`src/rtl/wordcell_pkg.sv`:
```
// rtl/wordcell_pkg.sv - shared types and defaults for the Wordcell array and its controller
package wordcell_pkg;

    localparam int   DEF_WIDTH = 8;
    localparam int   DEF_ROWS  = 8;

    localparam logic OP_READ   = 1'b0;
    localparam logic OP_WRITE  = 1'b1;

    typedef enum logic [2:0] {
        IDLE,
        SETUP,
        STROBE,
        HOLD,
        RESP
    } state_t;

endpackage

```
`src/rtl/wordcell_row_decoder.sv`:
```
// rtl/wordcell_row_decoder.sv - combinational address to one-hot word select with enable
// Addresses at or beyond ROWS decode to all-zero, so the select can never be multi-hot.
module wordcell_row_decoder
    import wordcell_pkg::*;
#(
    parameter int ROWS   = DEF_ROWS,
    parameter int ADDR_W = 3
) (
    input  logic              i_en,
    input  logic [ADDR_W-1:0] i_addr,
    output logic [ROWS-1:0]   o_sel
);

    always_comb begin
        o_sel = '0;
        for (int i = 0; i < ROWS; i++) begin
            if (i_en && (i_addr == ADDR_W'(i))) begin
                o_sel[i] = 1'b1;
            end
        end
    end

endmodule

```
`src/rtl/wordcell_array_ctrl.sv`:
```
// rtl/wordcell_array_ctrl.sv - request/response sequencer driving op, sel_x and in_bus of a Wordcell bank
// Array-facing outputs are registered one cycle behind the state so sel_x never toggles with op/in_bus.
module wordcell_array_ctrl
    import wordcell_pkg::*;
#(
    parameter int WIDTH         = DEF_WIDTH,
    parameter int ROWS          = DEF_ROWS,
    parameter int ADDR_W        = 3,
    parameter int STROBE_CYCLES = 2
) (
    input  logic              clk,
    input  logic              rst,
    input  logic              req_valid,
    output logic              req_ready,
    input  logic              req_we,
    input  logic [ADDR_W-1:0] req_addr,
    input  logic [WIDTH-1:0]  req_wdata,
    output logic              rsp_valid,
    input  logic              rsp_ready,
    output logic [WIDTH-1:0]  rsp_rdata,
    output logic              rsp_err,
    output logic              op,
    output logic [ROWS-1:0]   sel_x,
    output logic [WIDTH-1:0]  in_bus,
    input  logic [WIDTH-1:0]  out_bus
);

    localparam int               CNT_W    = (STROBE_CYCLES > 1) ? $clog2(STROBE_CYCLES) : 1;
    localparam logic [CNT_W-1:0] CNT_LAST = CNT_W'(STROBE_CYCLES - 1);
    localparam logic [31:0]      ROWS_U   = 32'(ROWS);

    state_t             r_state;
    state_t             w_state_next;
    logic [CNT_W-1:0]   r_cnt;
    logic               r_we;
    logic [ADDR_W-1:0]  r_addr;
    logic [WIDTH-1:0]   r_wdata;
    logic               r_op;
    logic [ROWS-1:0]    r_sel;
    logic [WIDTH-1:0]   r_in_bus;
    logic               r_rsp_valid;
    logic [WIDTH-1:0]   r_rsp_rdata;
    logic               r_rsp_err;

    logic               w_accept;
    logic               w_addr_err;
    logic               w_strobe_last;
    logic               w_rsp_done;
    logic               w_dec_en;
    logic               w_op_next;
    logic [WIDTH-1:0]   w_in_bus_next;
    logic [ROWS-1:0]    w_sel_next;

    assign req_ready     = (r_state == IDLE) && !rst;
    assign w_accept      = req_valid && req_ready;
    assign w_addr_err    = (32'(req_addr) >= ROWS_U);
    assign w_strobe_last = (r_state == STROBE) && (r_cnt == CNT_LAST);
    assign w_rsp_done    = r_rsp_valid && rsp_ready;
    assign w_dec_en      = (r_state == STROBE);

    wordcell_row_decoder #(
        .ROWS   (ROWS),
        .ADDR_W (ADDR_W)
    ) u_row_decoder (
        .i_en   (w_dec_en),
        .i_addr (r_addr),
        .o_sel  (w_sel_next)
    );

    always_comb begin
        w_state_next  = r_state;
        w_op_next     = OP_READ;
        w_in_bus_next = '0;
        case (r_state)
            IDLE: begin
                if (w_accept) begin
                    w_state_next = w_addr_err ? RESP : SETUP;
                end
            end
            SETUP: begin
                w_op_next     = r_we;
                w_in_bus_next = r_we ? r_wdata : '0;
                w_state_next  = STROBE;
            end
            STROBE: begin
                w_op_next     = r_we;
                w_in_bus_next = r_we ? r_wdata : '0;
                if (r_cnt == CNT_LAST) begin
                    w_state_next = HOLD;
                end
            end
            HOLD: begin
                w_op_next     = r_we;
                w_in_bus_next = r_we ? r_wdata : '0;
                w_state_next  = RESP;
            end
            RESP: begin
                if (w_rsp_done) begin
                    w_state_next = IDLE;
                end
            end
            default: w_state_next = IDLE;
        endcase
    end

    always_ff @(posedge clk) begin
        if (rst) begin
            r_state     <= IDLE;
            r_cnt       <= '0;
            r_we        <= OP_READ;
            r_addr      <= '0;
            r_wdata     <= '0;
            r_op        <= OP_READ;
            r_sel       <= '0;
            r_in_bus    <= '0;
            r_rsp_valid <= 1'b0;
            r_rsp_rdata <= '0;
            r_rsp_err   <= 1'b0;
        end else begin
            r_state  <= w_state_next;
            r_op     <= w_op_next;
            r_in_bus <= w_in_bus_next;
            r_sel    <= w_sel_next;
            r_cnt    <= ((r_state == STROBE) && !w_strobe_last) ? r_cnt + 1'b1 : '0;

            if (w_accept) begin
                r_we        <= req_we;
                r_addr      <= req_addr;
                r_wdata     <= req_wdata;
                r_rsp_rdata <= '0;
                r_rsp_err   <= w_addr_err;
            end else if (w_strobe_last && !r_we) begin
                r_rsp_rdata <= out_bus;
            end

            // Error responses skip the array and are valid the cycle RESP is entered.
            if (w_accept && w_addr_err) begin
                r_rsp_valid <= 1'b1;
            end else if ((r_state == RESP) && !r_rsp_valid) begin
                r_rsp_valid <= 1'b1;
            end else if (w_rsp_done) begin
                r_rsp_valid <= 1'b0;
            end
        end
    end

    assign rsp_valid = r_rsp_valid;
    assign rsp_rdata = r_rsp_rdata;
    assign rsp_err   = r_rsp_err;
    assign op        = r_op;
    assign sel_x     = r_sel;
    assign in_bus    = r_in_bus;

endmodule

```
`config.mk`:
```
export PLATFORM = asap7
export DESIGN_NAME = wordcell_array_ctrl
export DESIGN_NICKNAME = d
export VERILOG_FILES = /design/src/rtl/wordcell_pkg.sv /design/src/rtl/wordcell_row_decoder.sv /design/src/rtl/wordcell_array_ctrl.sv
export SDC_FILE = /design/constraint.sdc
export NUM_CORES = 1
export LEC_CHECK = 0
export BUFFER_PORTS_ARGS = -buffer_cell BUFx2_ASAP7_75t_R
export CELL_PAD_IN_SITES_DETAIL_PLACEMENT = 1
export CELL_PAD_IN_SITES_GLOBAL_PLACEMENT = 2
export CORE_UTILIZATION = 34
export CORNER = BC
export DETAILED_ROUTE_END_ITERATION = 16
export HOLD_SLACK_MARGIN = 3.0
export PLACE_DENSITY_LB_ADDON = 0.2
export SYNTH_ARGS = -nofsm -noshare
export SYNTH_HDL_FRONTEND = slang
export SYNTH_SLANG_ARGS = --single-unit
```
`constraint.sdc`:
```
# times in ps, capacitances in fF
create_clock -name clk -period 150 [get_ports clk]
set_input_delay 0 -clock clk [delete_from_list [all_inputs] [get_ports clk]]
set_output_delay 0 -clock clk [all_outputs]
set_load 1 [all_outputs]
```
==> metrics, run 1 <==
status=finished with violations; violated checks=negative setup slack; clock skew=2.95 ps; die height=about 11 microns; global route total overflow=0; setup ws final=-3.54 ps; layout net count=325; Psw=between 200 and 250 uW; power share of the clock group=roughly a quarter; number of diodes=0; RSZ-0062 raised after global routing=yes; Core Util, Final=between 40 and 50%; largest cells by area after synthesis=DFFHQNx1 (47%), AND5x1 (7.2%), INVx1 (6.9%), AOI221x1 (6.3%), AND4x1 (4.7%); largest net degree at the start of global routing=22; clk buf depth=2; Lkg Pwr=0.0219 uW; Post-Syn Area=around 26 sq um; Netlist cell types=21; drc violations=0; via count=~2,000; CTS tree=built; sequential share of power=54.5%; Hold WS=4.68 ps; Synth area leader=DFFHQNx1; Synth top cells by count=DFFHQNx1 (42), INVx1 (41), AND5x1 (16); CORE AREA=roughly 75 sq um; FF+latch count, synth=42; All-Layer GR Usage=between 6 and 7%; area of the die=116 sq um; CP arrival=186 ps; CP endpoint=r_wdata[0]; IO Count=52; Async S/R FF share, synth=0%; RD Place Congestion=between 0.4 and 0.5; global-route wire length before repair=888 microns; headroom to the max-slew limit=84.8%; Clk Latency, worst-skew pair=slightly below 40 ps; # Max-Cap Violations=0; crit path capture type=flop; CP startpoint kind=flop; CTS clk-pin slew, worst paths=28 ps; # port buffers=50; Placement Setup Slack=-6.10 ps; register area share after synthesis=47.0%; htree depth=2; Final TNS setup=-11.3 ps; Hold Vio Cnt, Final=0; Syn Inst Count=approximately 190; CTS buffer count=5; num rows=32; layout cell share with drive strength beyond 1=53.0%; Synth Flop Type=DFFHQNx1; top-count cell post-synth=DFFHQNx1; kind of critical path=flop to flop; detailed-route wire length per cell=between 1 and 1.5 microns; Critical Path Source=r_state[2]; Power Density=around 24,000 nW/um^2; worst min path class=primary input to flop; width of the die=roughly 11 microns; max-slew violations=0; Post-Route WL=about 530 microns; TritonRoute pass-1 iters=2; DPL Wire Length=around 360 microns; Synth-to-Final Area Change=39.4%; DRT iter0 DRCs=28; syn avg cell area=0.134 sq um; period utilisation layout=102%; f_max=between 6000 and 7000 MHz; root buffer cell=BUFx2; Int Power=slightly above 600 uW; FF-to-FF path depth=5; Ys Warns=1; slew at the pin closest to its max-slew limit=approximately 49 ps; Initial Util=a little over a third; DR vias/cell=roughly 5.5; antenna viol nets, final=0; Setup violations, final=6; Gate power share=approximately a fifth; worst reg2reg path endpoint=r_wdata[0]; Crit Path Max Fanout=8; Yosys top cell area share=between 40 and 50%; final worst path period need=154 ps; net count after synthesis=218; Net Sw Frac=between 20% and 30%; Worst EP required=approximately 180 ps; worst ir drop on vdd=5.00 mV; clock sinks=42; vias in the first global route=approximately 2,000; R2R Setup Slk=-4 ps; reg-to-reg critical path startpoint=r_state[2]
worst min path at each step:
stage	from	to	slack (ps)	cells after the start
2_1_floorplan	rsp_ready	rsp_valid	10	2
3_3_place_gp	rsp_ready	rsp_valid	23	3
3_5_place_dp	rsp_ready	rsp_valid	24	3
4_1_cts	out_bus[7]	rsp_rdata[7]	4	5
5_1_grt	out_bus[7]	rsp_rdata[7]	4	5
6_report	out_bus[7]	rsp_rdata[7]	5	5
registers in the layout, summed over array words and instances (netlist names):
register / flops
r_state: 3
r_addr: 3
r_cnt: 1
rsp_rdata: 8
sel_x: 8
r_wdata: 8
op: 1
rsp_valid: 1
in_bus: 8
r_we: 1
through the flow:
stage | area, sq um | total power [uW] | std cells
final | 36.3 | 857 | 366
after global routing | 36.3 | 883 | 366
after CTS | 35.8 | 846 | 363
after detailed placement | 31.2 | 615 | 302
after global placement | 31.2 | 615 | 302
after floorplan | 26.1 | 590 | 194
critical path: stages, from the launching register on:
cell and delay (ps):
DFFHQNx1 52, AND2x4 23, BUFx6f 15, AND5x1 31, BUFx3 14, AO21x1 10
final cells by class:
cell class | instances | area, sq um
inverters | 44 | 2.00
flip-flops and latches | 42 | 12.2
multi-input cells | 91 | 10.5
tie cells | 1 | 0.0437
clock inverters | 2 | 0.146
clock buffers | 6 | 0.481
repair buffers | 116 | 9.01
well taps | 64 | 1.87
fillers | 541 | 38.8
layer usage:
layer  vias to the layer above  wire length (microns)  GRT usage [%]
M3                          88                    258           12.2
M5                           0                     22           2.01
M2                        1025                    207           12.5
M4                          31                     43           2.58
M6                           0                      0              0
M1                         863                      -              -
M7                           -                      0              0
power by group through the flow:
stage | clock (uW) | combinational (uW) | sequential, uW
final | 210 | 180 | 467
after global routing | 225 | 189 | 469
after CTS | 214 | 165 | 467
after detailed placement | 0 | 130 | 484
after global placement | 0 | 130 | 484
after floorplan | 0 | 109 | 481
placed cells by master, fill, tap and decap left out:
cell	Yosys	final
BUFx2	9	99
DFFHQNx1	42	42
INVx1	41	40
BUFx3	4	18
AND5x1	16	16
NOR2x1	14	14
AND4x1	12	12
AO21x2	10	11
NOR2x2	8	8
AOI221x1	8	8
AND3x1	4	4
AND2x2	7	4
BUFx6f	3	4
INVx2	2	3
AND2x4	0	3
OA211x2	3	3
INVx3	1	3
OA21x2	3	3
OR5x1	2	2
AO21x1	3	2
OR4x1	1	1
TIELOx1	1	1
BUFx4f	0	1
kinds of logic after synthesis:
group | count (synthesis) | synth area share (%)
AOI/OAI and AO/OA | 27 | 13.7
buffers and inverters | 60 | 13.1
DFF | 42 | 47.0
other | 1 | 0.168
and+or+nand+nor | 64 | 26.0
repair_timing:
item | in CTS | in global routing
setup endpoints to repair | 9 | 17
resized for setup | 2 | 9
setup buffers | 2 | 4
pin swaps | 1 | 2
endpoints found under the hold margin | 23 | 0
hold buffers | 51 | 0
No activity file was read; power rests on OpenSTA's default activity.
==> run 2: changes to the inputs <==
--- a/config.mk
+++ b/config.mk
@@ -13,6 +13,10 @@
 export DETAILED_ROUTE_END_ITERATION = 16
 export HOLD_SLACK_MARGIN = 3.0
 export PLACE_DENSITY_LB_ADDON = 0.2
+export SETUP_SLACK_MARGIN = 30.0
+export SLEW_MARGIN = 25
 export SYNTH_ARGS = -nofsm -noshare
 export SYNTH_HDL_FRONTEND = slang
+export SYNTH_HIERARCHICAL = 1
+export SYNTH_MINIMUM_KEEP_SIZE = 0
 export SYNTH_SLANG_ARGS = --single-unit
==> run 2 against run 1 <==
The flow still finishes with violations (negative setup slack). Fmax down 2.2%. Sequential power about the same. Flip-flop and latch count unchanged. Wire length up 9.4%. Clock power up 39%. Critical path type is now flop to output port. Largest cell class unchanged. Largest power group unchanged.
==> metrics, run 2 <==
width of the die=between 10 and 15 microns; placed cell count=between 300 and 400; Power Density=roughly 25,000 nW/um^2; TritonRoute pass-1 iters=4; DR vias/cell=~5.4; status=finished with violations; WL M3=about 280 microns; RSZ-0062 raised after global routing=yes; worst min path class=primary input to flop; Post-Syn Area=27.0 sq um; headroom to the max-slew limit=84.1%; Async S/R FF share, synth=0%; All-Layer GR Usage=~6.1%; antenna viol nets, final=0; Yosys top cell area share=between 40% and 50%; violated checks=negative setup slack; Post-Route WL=just under 600 microns; clock skew=roughly 3.1 ps; Netlist cell types=29; Hold Vio Cnt, Final=0; commonest non-fill, non-tap cell in the layout=BUFx2; Syn Inst Count=between 200 and 250; num rows=32; Synth area leader=DFFHQNx1; layout cell share with drive strength beyond 1=between 50% and 60%; Setup violations, final=28; CP arrival=about 160 ps; detailed-route wire length per cell=~1.5 microns; DR top layer=M5; # Max-Cap Violations=0; max-slew violations=0; Final TNS setup=-96.5 ps; IO Count=between 50 and 60; die height=10.9 microns; kind of critical path=flop to output port; Lkg Pwr=between 0.02 and 0.03 uW; Synth-to-Final Area Change=46.0%; register area share after synthesis=45.3%; # port buffers=50; largest net degree at the start of global routing=28; syn avg cell area=approximately 0.13 sq um; via count=2,112; clk buf depth=2; layout net count=roughly 350; slew at the pin closest to its max-slew limit=approximately 51 ps; delay of the slowest critical-path stage=roughly 46 ps; CTS buffer count=5; crit path capture type=output port; period utilisation layout=105%; number of diodes=0; final worst path period need=around 160 ps; FF+latch count, synth=42; DPL Wire Length=between 300 and 400 microns; standard cell with the maximum stage delay on the critical path=DFFHQNx2; drc violations=0; clock sinks=42; setup ws final=-7.03 ps; vias in the first global route=approximately 2,100; M2 WL=~240 microns; CORE AREA=76.5 sq um; Non-Filler Instances=a little under 400; Crit Path Max Fanout=2; cell mode on critical path=BUFx3; CTS clk-pin slew, worst paths=roughly 28 ps; RD Place Congestion=0.507; CP bufs+invs=3; global route total overflow=0; CP startpoint kind=flop; global-route wire length before repair=between 900 and 1000 microns; DRT iter0 DRCs=45; Initial Util=between 30% and 40%; M4 WL=about 26 microns; Ys Warns=33; crit path cell chain=BUFx3, AND2x4, BUFx6f, AND3x1, BUFx3; f_max=approximately 6400 MHz; Synth top cells by count=DFFHQNx1 (42), INVx1 (42), NOR2x1 (14); net count after synthesis=227; htree depth=2; largest cells by area after synthesis=DFFHQNx1 (45%), INVx1 (6.8%), AOI221x1 (6.0%), AND4x1 (4.9%), NOR2x1 (4.5%); most frequent cells in the layout=BUFx2 (102), INVx1 (41), DFFHQNx1 (40); area of the die=about 120 sq um; CTS tree=built; Worst EP required=150 ps; worst ir drop on vdd=a little over 9 mV; root buffer cell=BUFx2; Synth Flop Type=DFFHQNx1; family with the most delay on the worst path=flip-flops; Clk Latency, worst-skew pair=slightly below 40 ps
run 2: changes by cell type in the layout (fill, tap and decap cells not counted), moves of 2 or more:
| cell | before | now |
|---|---|---|
| BUFx2 | 99 | 102 |
| AND4x2 | 0 | 6 |
| AND3x1 | 4 | 12 |
| AND3x4 | 0 | 3 |
| DFFHQNx2 | 0 | 2 |
| AND2x2 | 4 | 8 |
| AND3x2 | 0 | 2 |
| BUFx3 | 18 | 16 |
| BUFx6f | 4 | 12 |
| AND2x4 | 3 | 1 |
| DFFHQNx1 | 42 | 40 |
| AND5x1 | 16 | 1 |
run 2: through the flow:
| stage | hold WS [ps] | instance area (sq um) | power (uW) | worst slack, ps | util [%] |
|---|---|---|---|---|---|
| 4_1_cts | 3.78 | 38.3 | 974 | -6.98 | 50.0 |
| 6_report | 4.72 | 39.5 | 996 | -7.03 | 51.6 |
| 3_3_place_gp | 25.6 | 32.7 | 644 | 0.607 | 42.8 |
| 5_1_grt | 3.61 | 39.5 | 1020 | -12.5 | 51.6 |
| 2_1_floorplan | 10.3 | 27.3 | 607 | -6.57 | - |
| 3_5_place_dp | 25.8 | 32.7 | 645 | -0.749 | 42.8 |
run 2: logic make-up (layout without fill, tap and decap cells):
family / count (synthesis) / in the layout / synth area share, %
AO/OA/AOI/OAI: 27 / 27 / 13.7
buffers and inverters: 62 / 182 / 13.5
flip-flops: 42 / 42 / 45.3
other: 1 / 1 / 0.162
AND/OR/NAND/NOR: 71 / 72 / 27.4
run 2: area by class of cell:
class	instances	area, sq um
Inverter	48	2.27
Multi-Input combinational cell	99	11.5
Timing Repair Buffer	126	10.5
Clock inverter	1	0.0729
Tap cell	64	1.87
Sequential cell	42	12.3
Tie cell	1	0.0437
Fill cell	567	37.1
Clock buffer	7	0.875
run 2: worst paths after layout:
check	endpoint	cells after the start	from	slack [ps]
max	req_ready	5	r_state[1]	-7
min	r_wdata[5]	5	req_wdata[5]	5
max reg2reg	r_wdata[0]	6	r_state[1]	-6
min reg2reg	in_bus[2]	1	r_wdata[2]	42
run 2: worst register-to-register path, stage by stage, from the launching register on:
cell	delay [ps]
DFFHQNx2	46
BUFx3	16
BUFx3	12
AND3x4	24
BUFx6f	17
AND4x1	22
AO21x2	13
run 2: timing repair:
action	CTS	global route
resized for setup	14	12
setup endpoints to repair	42	43
pin swaps	3	7
gates cloned	2	2
hold buffers	48	0
setup buffers	6	5
hold endpoints to repair	23	0
run 2: layer usage:
metal / vias to the layer above / track usage, %
M1: 895 / -
M2: 1101 / 13.0
M3: 73 / 11.7
M4: 43 / 2.11
M5: 0 / 2.99
M6: 0 / 0
M7: - / 0
run 2: power breakdown:
part           switching, uW  internal [uW]  leakage (uW)  total (uW)
Clock                    145            146      0.000766         291
Combinational            101            136        0.0177         237
Sequential              18.9            450       0.00697         469
Total                    264            732        0.0255         996
==> run 3: changes to the inputs <==
--- a/config.mk
+++ b/config.mk
@@ -12,7 +12,7 @@
 export CORNER = BC
 export DETAILED_ROUTE_END_ITERATION = 16
 export HOLD_SLACK_MARGIN = 3.0
-export PLACE_DENSITY_LB_ADDON = 0.2
+export PLACE_DENSITY = 0.79
 export SETUP_SLACK_MARGIN = 30.0
 export SLEW_MARGIN = 25
 export SYNTH_ARGS = -nofsm -noshare
==> run 3 against run 2 <==
The run still ends with negative setup slack unresolved. Sequential share of layout area increased by 1.5 points. Cell count decreased by 3.1%. Flip-flop and latch count unchanged. First-iteration DRC count decreased by 29%. Largest cell class unchanged. Clock power decreased by 31%.
==> metrics, run 3 (same netlist as run 2, synthesis figures left out) <==
status=finished with violations; violated checks=negative setup slack; die height=about 11 microns; CP bufs+invs=3; clk buf depth=2; Lkg Pwr=about 0.023 uW; hold depth=5; power share of the clock group=between 20% and 30%; commonest non-fill, non-tap cell in the layout=BUFx2; worst reg2reg path endpoint=r_wdata[2]; WL M3=267 microns; antenna viol nets, final=0; detailed-route wire length per cell=between 1 and 1.5 microns; DPL Wire Length=368 microns; Final TNS setup=-51.7 ps; CTS buffer count=5; area of the die=~120 sq um; CTS tree=built; width of the die=around 11 microns; slew at the pin closest to its max-slew limit=around 51 ps; IO Count=52; drc violations=0; Net Sw Frac=between 20% and 30%; Hold Crit Start=req_wdata[5]; Clk Latency, worst-skew pair=39 ps; sequential share of power=between 50% and 60%; standard cell with the maximum stage delay on the critical path=DFFHQNx2; crit path cell chain=BUFx6f, AND2x4, BUFx6f, AND3x1, BUFx3; period utilisation layout=104%; layout cell share with drive strength beyond 1=about 57%; CP arrival=between 150 and 200 ps; reg-to-reg critical path startpoint=r_state[1]; crit path capture type=output port; DR vias/cell=~5.3; Placement Setup Slack=-1.10 ps; DRT iter0 DRCs=32; RSZ-0062 raised after global routing=yes; f_max=~6400 MHz; family with the most delay on the worst path=flip-flops; # port buffers=50; vias in the first global route=~2,100; Worst EP required=150 ps; global-route wire length before repair=roughly 900 microns; Power Density=between 20,000 and 25,000 nW/um^2; worst ir drop on vdd=6.27 mV; kind of critical path=flop to output port; Hold WS=between 4 and 5 ps; CP startpoint kind=flop; DR top layer=M5; Setup violations, final=21; Crit Path Max Fanout=3; layout net count=about 340; worst min path class=primary input to flop; clock sinks=42; cell area after layout=between 30 and 40 sq um; setup ws final=-5.85 ps; max-slew violations=0; cell mode on critical path=BUFx6f; RD Place Congestion=around 0.5; Post-Route WL=~530 microns; number of diodes=0; Psw=246 uW; WHS Endpoint=r_wdata[5]; # Max-Cap Violations=0; Synth-to-Final Area Change=39.2%; final worst path period need=~160 ps; global route total overflow=0; via count=2,009; Cell Area, Placed=roughly 33 sq um; All-Layer GR Usage=under 10%; delay of the slowest critical-path stage=around 46 ps; htree depth=2; CTS clk-pin slew, worst paths=~27 ps; FF-to-FF path depth=6; largest net degree at the start of global routing=28; Hold Vio Cnt, Final=0; clock skew=3.38 ps; TritonRoute pass-1 iters=4; Int Power=632 uW; R2R Setup Slk=-5 ps; headroom to the max-slew limit=a little over four fifths; M2 WL=between 200 and 250 microns; M4 WL=between 20 and 30 microns; Initial Util=a little over a third; root buffer cell=BUFx2; CORE AREA=approximately 77 sq um; num rows=32; most frequent cells in the layout=BUFx2 (98), INVx1 (41), DFFHQNx1 (40); Gate power share=a little under a quarter
==> run 3: changes by cell type in the layout (fill, tap and decap cells not counted), moves of 2 or more <==
| cell | change |
|---|---|
| AND3x4 | -2 |
| BUFx2 | -4 |
| BUFx3 | -4 |
| BUFx4f | +3 |
| BUFx6f | -3 |
==> run 3: worst max path at each step <==
stage	from	end	slack, ps	cells after the start
2_1_floorplan	r_state[1]	sel_x[1]	-7	5
3_3_place_gp	r_state[1]	rsp_rdata[3]	1	4
3_5_place_dp	r_state[1]	rsp_rdata[3]	-1	4
4_1_cts	r_state[1]	req_ready	-7	5
5_1_grt	r_state[1]	req_ready	-11	5
6_report	r_state[1]	req_ready	-6	5
==> run 3: worst reg2reg max path: cells and delay by family (launching register included) <==
kind,cells,stage delay [ps]
DFF,1,46
and+or+nand+nor,2,46
buffers and inverters,3,43
AOI/OAI and AO/OA,1,13
==> run 3: cell type report <==
cell class	count	area, sq um
Clock buffer	6	0.481
Clock inverter	1	0.0729
Fill cell	570	38.9
Inverter	48	2.25
Multi-Input combinational cell	98	11.2
Sequential cell	42	12.3
Tap cell	64	1.87
Tie cell	1	0.0437
Timing Repair Buffer	116	9.37
==> run 3: metrics by stage <==
| step | utilization [%] | total power, uW | std cells |
|---|---|---|---|
| 6_report | 49.1 | 877 | 376 |
| 3_5_place_dp | 42.8 | 645 | 317 |
| 5_1_grt | 49.1 | 902 | 376 |
| 3_3_place_gp | 42.8 | 644 | 317 |
| 2_1_floorplan | - | 607 | 203 |
| 4_1_cts | 48.8 | 879 | 374 |
==> run 3: power by group through the flow <==
| stage | clock [uW] | combinational (uW) | sequential [uW] |
|---|---|---|---|
| 3_3_place_gp | 0 | 158 | 486 |
| 3_5_place_dp | 0 | 159 | 486 |
| 2_1_floorplan | 0 | 121 | 486 |
| 6_report | 200 | 209 | 469 |
| 5_1_grt | 215 | 218 | 470 |
| 4_1_cts | 203 | 207 | 469 |
==> run 3: repair_timing <==
action / in CTS / in global routing
setup buffers: 5 / 1
resized for setup: 11 / 4
endpoints found under the hold margin: 24 / 0
pin swaps: 7 / 3
setup endpoints to repair: 42 / 44
hold buffers: 45 / 0
gates cloned: 0 / 1
==> run 3: layer usage <==
| layer | vias up | GRT usage [%] |
|---|---|---|
| M1 | 870 | - |
| M2 | 1025 | 10.7 |
| M3 | 79 | 12.0 |
| M4 | 35 | 1.94 |
| M5 | 0 | 2.26 |
| M6 | 0 | 0 |
| M7 | - | 0 |
